===== src/rtl/data_memory_pkg.sv =====
// Shared types and helpers for the parametrised data memory with hardware stack.
package data_memory_pkg;

  typedef enum logic {
    CLEAR = 1'b0,
    IDLE  = 1'b1
  } mem_state_t;

  function automatic int addr_width(input int depth);
    return $clog2(depth);
  endfunction

endpackage


===== src/rtl/data_memory_clear_engine.sv =====
// Post-reset sweep that zeroes every word of the array, one word per cycle,
// before the memory accepts any request.
module data_memory_clear_engine
  import data_memory_pkg::*;
#(
  parameter int DEPTH          = 256,
  parameter int CLEAR_ON_RESET = 1,
  localparam int AW            = addr_width(DEPTH)
) (
  input  logic          clock_i,
  input  logic          reset_i,
  output logic          busy_o,
  output logic          clr_we_o,
  output logic [AW-1:0] clr_addr_o
);

  mem_state_t    state_q;
  mem_state_t    state_d;
  logic [AW-1:0] clr_addr_q;
  logic [AW-1:0] clr_addr_d;

  // State and sweep address registers; reset restarts the sweep from word 0.
  always_ff @(posedge clock_i) begin
    if (reset_i) begin
      state_q    <= (CLEAR_ON_RESET != 0) ? CLEAR : IDLE;
      clr_addr_q <= '0;
    end else begin
      state_q    <= state_d;
      clr_addr_q <= clr_addr_d;
    end
  end

  // Next-state: leave CLEAR right after the last word has been written.
  always_comb begin
    state_d    = state_q;
    clr_addr_d = clr_addr_q;
    case (state_q)
      CLEAR: begin
        clr_addr_d = clr_addr_q + AW'(1);
        if (clr_addr_q == AW'(DEPTH - 1)) begin
          state_d = IDLE;
        end else begin
          state_d = CLEAR;
        end
      end
      IDLE: begin
        state_d = IDLE;
      end
      default: begin
        state_d = IDLE;
      end
    endcase
  end

  assign busy_o     = (state_q == CLEAR);
  assign clr_we_o   = (state_q == CLEAR);
  assign clr_addr_o = clr_addr_q;

endmodule


===== src/rtl/data_memory_stack.sv =====
// Data memory with two combinational read ports, a store port and a hardware
// stack growing downward from the top of the same array.
module data_memory_stack
  import data_memory_pkg::*;
#(
  parameter int WIDTH          = 8,
  parameter int DEPTH          = 256,
  parameter int STACK_DEPTH    = 16,
  parameter int CLEAR_ON_RESET = 1,
  localparam int AW            = addr_width(DEPTH)
) (
  input  logic             clock,
  input  logic             reset,
  input  logic [WIDTH-1:0] data_in,
  input  logic             write_enable,
  input  logic [AW-1:0]    address,
  output logic [WIDTH-1:0] data_out,
  input  logic [AW-1:0]    address_b,
  output logic [WIDTH-1:0] data_out_b,
  input  logic             push,
  input  logic             pop,
  output logic [WIDTH-1:0] stack_top,
  output logic [AW:0]      sp,
  output logic             empty,
  output logic             full,
  output logic             overflow,
  output logic             underflow,
  output logic             conflict,
  output logic             busy
);

  localparam logic [AW:0] SP_EMPTY = (AW + 1)'(DEPTH);
  localparam logic [AW:0] SP_FULL  = (AW + 1)'(DEPTH - STACK_DEPTH);

  logic [WIDTH-1:0] mem_q [DEPTH];
  logic [AW:0]      sp_q;
  logic [AW:0]      sp_d;
  logic [AW:0]      sp_dec_s;
  logic             overflow_q;
  logic             overflow_d;
  logic             underflow_q;
  logic             underflow_d;
  logic             conflict_q;
  logic             conflict_d;
  logic             empty_s;
  logic             full_s;
  logic             clr_busy_s;
  logic             clr_we_s;
  logic [AW-1:0]    clr_addr_s;
  logic             mem_we_s;
  logic [AW-1:0]    mem_waddr_s;
  logic [WIDTH-1:0] mem_wdata_s;

  data_memory_clear_engine #(
    .DEPTH          (DEPTH),
    .CLEAR_ON_RESET (CLEAR_ON_RESET)
  ) u_clear (
    .clock_i    (clock),
    .reset_i    (reset),
    .busy_o     (clr_busy_s),
    .clr_we_o   (clr_we_s),
    .clr_addr_o (clr_addr_s)
  );

  assign empty_s  = (sp_q == SP_EMPTY);
  assign full_s   = (sp_q == SP_FULL);
  assign sp_dec_s = sp_q - (AW + 1)'(1);

  // Request arbitration onto the single array write port; push outranks store.
  always_comb begin
    sp_d        = sp_q;
    overflow_d  = overflow_q;
    underflow_d = underflow_q;
    conflict_d  = 1'b0;
    mem_we_s    = 1'b0;
    mem_waddr_s = '0;
    mem_wdata_s = data_in;
    if (clr_busy_s) begin
      mem_we_s    = clr_we_s;
      mem_waddr_s = clr_addr_s;
      mem_wdata_s = '0;
    end else if (push) begin
      conflict_d = write_enable;
      if (pop && !empty_s) begin
        mem_we_s    = 1'b1;
        mem_waddr_s = sp_q[AW-1:0];
      end else if (!full_s) begin
        sp_d        = sp_dec_s;
        mem_we_s    = 1'b1;
        mem_waddr_s = sp_dec_s[AW-1:0];
      end else begin
        overflow_d = 1'b1;
      end
    end else begin
      if (write_enable) begin
        mem_we_s    = 1'b1;
        mem_waddr_s = address;
      end else begin
        mem_we_s = 1'b0;
      end
      if (pop) begin
        if (!empty_s) begin
          sp_d = sp_q + (AW + 1)'(1);
        end else begin
          underflow_d = 1'b1;
        end
      end else begin
        sp_d = sp_q;
      end
    end
  end

  // Stack pointer and sticky/pulse flag registers.
  always_ff @(posedge clock) begin
    if (reset) begin
      sp_q        <= SP_EMPTY;
      overflow_q  <= 1'b0;
      underflow_q <= 1'b0;
      conflict_q  <= 1'b0;
    end else begin
      sp_q        <= sp_d;
      overflow_q  <= overflow_d;
      underflow_q <= underflow_d;
      conflict_q  <= conflict_d;
    end
  end

  // Array storage: contents survive reset and are only zeroed by the sweep.
  always_ff @(posedge clock) begin
    if (mem_we_s && !reset) begin
      mem_q[mem_waddr_s] <= mem_wdata_s;
    end
  end

  assign data_out   = mem_q[address];
  assign data_out_b = mem_q[address_b];
  assign stack_top  = mem_q[sp_q[AW-1:0]];
  assign sp         = sp_q;
  assign empty      = empty_s;
  assign full       = full_s;
  assign overflow   = overflow_q;
  assign underflow  = underflow_q;
  assign conflict   = conflict_q;
  assign busy       = clr_busy_s;

endmodule


===== config.mk =====
export PLATFORM = ihp-sg13g2
export DESIGN_NAME = data_memory_stack
export DESIGN_NICKNAME = d
export VERILOG_FILES = /design/src/rtl/data_memory_pkg.sv /design/src/rtl/data_memory_clear_engine.sv /design/src/rtl/data_memory_stack.sv
export SDC_FILE = /design/constraint.sdc
export NUM_CORES = 2
export LEC_CHECK = 0
export BUFFER_PORTS_ARGS = -buffer_cell sg13g2_buf_2
export CORE_AREA = 20 20 1020 1023
export CTS_BUF_LIST = sg13g2_buf_16
export CTS_CLUSTER_SIZE = 5
export DETAILED_ROUTE_END_ITERATION = 8
export DIE_AREA = 0 0 1040 1043
export SLEW_MARGIN = 25
export SYNTH_ARGS = -nofsm -noshare
export SYNTH_HDL_FRONTEND = slang
export SYNTH_SLANG_ARGS = --single-unit

===== constraint.sdc =====
create_clock -name clock -period 3.7 [get_ports clock]
set_input_delay 0.555 -clock clock [delete_from_list [all_inputs] [get_ports clock]]
set_output_delay 0.555 -clock clock [all_outputs]
set_load 0.05 [all_outputs]

==> results.md <==
* Status: complete, but fails checks
* Failing checks: fanout limit, setup timing
* Number of max-cap violations at 0
* DRC Markers at 0
* Vias at 89900
* Period utilization at 100%
* Actual slew at the worst max-slew pin at 804 ps
* Total gr overflow at 0
* Root Buffer: buf_16
* Nets at 11900
* DIE AREA at 1080000 sq um
* Initial Utilization at 25.0%
* Area of the core at 998000 sq um
* Total power at 62.8 mW
* Area delta synth->final at 13.0%
* Max-fanout violation count at 11
* Critical R2R Capture: mem_q[252][7]
* GR Util All Layers at 7.92%
* Port Buffers at 67
* Vias in the first global route at 91700
* Tap Count at 0
* RSZ-0062 raised after global routing: yes
* Chip height at 1.04 mm
* Startpoint Class: primary input
* I/O pin count at 68
* Routed len/inst at 58.4 um
* Post-Syn Instances at 10700
* Overall routed net length at 697 mm
* Synth Flop Type: dfrbpq_1
* Width of the die at 1.04 mm
* Final period demand of the worst path at 3710 ps
* Compound-Gate Fraction of Synth Area at 1.74%
* Post-synthesis area per instance at 23.4 sq um
* Yosys Warn Count at 1
* CP Data Arrival Time at 3160 ps
* Min Hold Slack at 292 ps
* Initial antenna violation count at 26
* WP data required at 3140 ps
* Worst Hold Class: flop to flop
* #FFs+latches synth at 2077
* # rows at 264
* Reg-to-reg setup timing slack at 390 ps
* Largest family of logic cells by synthesized area: multiplexers
* Starting DRT DRC Count at 6932
* Wire length on Metal4 at 38.8 mm
* Post-synth top cells: buf_1, mux2_1, dfrbpq_1
* Final hold violations at 0
* Worst Skew at 34.3 ps
* Hold Startpoint: overflow
* Fillers at 63600
* Share of the synthesized area in the top cell type at 40.8%
* Detail-routed via count per cell at 7.54
* CTS Sinks at 2077
* Finish-stage setup viols at 1
* Crit-path max FO at 7
* CTS max path bufs at 4
* Clock transition at the registers of the reported paths at 20 ps
* DP Wirelength at 538 mm
* Critical path endpoint category: primary output
* Worst reg2reg path depth at 10
* Pin count of the biggest net entering global routing at 17
* Clk Latency, worst-skew pair at 550 ps
* Crit path kind: primary input to primary output
* Fmax at 270 MHz
* Multiplexer share of the synthesized area at 43.5%
* Lkg Pwr at 46700 nW
* Post-synthesis simple-gate area fraction at 3.26%
* Placed cell areas at 256000 sq um
* Post-synthesis xor/xnor area fraction at 0.111%
* Total iterations of the first detailed-routing run at 5
* Share of layout cells above drive strength 1 at 12.7%
* CTS buffer count at 485
* Synth top area cells: dfrbpq_1, mux4_1, mux2_1
* Worst r2r src: sp[3]
* Largest area contributor in the netlist: dfrbpq_1
* Final Slew Violations at 0
* Netlist Area Pre-Place at 249000 sq um
* Layout Cells excl Fill at 11900
* Post-Place Cells at 11300
* Hold EP: overflow
* Metal2 wire length at 329 mm
* First-pass GRT wire length at 935 mm
* Antenna Violating Nets Remaining at 0
* Metal3 routed WL at 323 mm
* Count leader, synth: buf_1
* Min-Delay Path Depth at 2
* Final Instance Area at 282000 sq um
* PwrDens at 223 nW/um^2
* Peak VDD IR at 8.06 mV
* PnR worst setup slack at -10.1 ps
* # H-tree levels at 6
* Library cells used by synthesis at 38
* Register area share after synthesis at 40.8%
* CTS Hold Bufs at 0
* CTS tree: done
* Rel. slew slack at 67.9%
* Placer Congestion at 0.557
-- final cells by class --
| cell class | count | area (sq um) | share of cell area (%) |
|---|---|---|---|
| antenna | 26 | 142 | 0.0502 |
| clock buffer | 517 | 23500 | 8.33 |
| clock inverter | 2 | 12.7 | 0.00451 |
| inverter | 27 | 158 | 0.0560 |
| multi-input combinational | 5357 | 121000 | 43.0 |
| sequential | 2077 | 102000 | 36.1 |
| tie | 2077 | 15100 | 5.35 |
| timing repair buffer | 1846 | 19900 | 7.06 |
-- repair_timing --
item | 4_1_cts | 5_1_grt
resized for setup | 144 | 186
hold endpoints to repair | 0 | 0
pin swaps | 26 | 63
endpoints found under the setup margin | 18 | 55
cloned | 0 | 0
setup buffers | 12 | 29
-- worst max-delay path, cell delays in order --
cell     delay [ps]
buf_16           80
buf_16           90
buf_2           140
mux4_1          250
mux4_1          190
inv_1           120
a21oi_1         180
o21ai_1          80
buf_4            90
nand3_1          60
buf_4           130
nand4_1         350
o21ai_1         500
buf_8           230
buf_16           80
-- registers in the layout, summed over array words and instances (netlist names), named ones only --
signal              cells
u_clear.state_q         1
mem_q                2048
conflict                1
underflow               1
overflow                1
u_clear.clr_addr_o      8
sp                      9
-- power breakdown --
| group | switching [mW] | internal (mW) |
|---|---|---|
| sequential | 0.0290 | 30.5 |
| clock | 8.87 | 20.2 |
| combinational | 1.37 | 1.74 |
-- kinds of logic (layout without fill, tap and decap cells) --
kind of cell / Yosys count / in the layout
other cells: 1 / 2103
flops: 2077 / 2077
compound gates: 417 / 417
xor+xnor: 19 / 19
simple gates: 944 / 944
buf+inv: 3230 / 2392
mux: 3977 / 3977
-- placed cells by master, fill, tap and decap left out, drive strengths merged, types with 82 or more instances in the layout --
cell	synthesis	layout
buf	3203	2363
nand2	317	317
nor2	147	147
nor2b	82	82
nand3	91	91
tiehi	1	2077
mux4	1810	1810
a22oi	150	150
dfrbpq	2077	2077
mux2	2167	2167
nand2b	103	103
o21ai	132	132
-- worst max-delay path by stage --
| stage | endpoint | depth (start not counted) | start |
|---|---|---|---|
| 2_1_floorplan | data_out[4] | 9 | address[2] |
| 6_report | data_out_b[4] | 15 | address_b[2] |
| 3_5_place_dp | data_out_b[2] | 13 | address_b[1] |
| 5_1_grt | data_out_b[4] | 12 | mem_q[205][4] |
| 4_1_cts | data_out_b[4] | 16 | address_b[2] |
| 3_3_place_gp | data_out_b[2] | 13 | address_b[1] |
-- layer usage --
metal / global-route usage (%) / part of all wire [%]
Metal5: 0.254 / 0.93
Metal4: 0.692 / 5.6
Metal3: 13.3 / 46
Metal2: 17.8 / 47
-- through the flow --
step	setup TNS, ps	setup WS [ps]	utilization, %
CTS	-300	-150	28.1
detailed placement	-3570	-959	25.6
finish	-10.1	-10.1	28.2
global placement	-3810	-977	25.6
floorplan	0	661	-
global route	-374	-232	28.2
No activity file was read; power rests on OpenSTA's default activity.
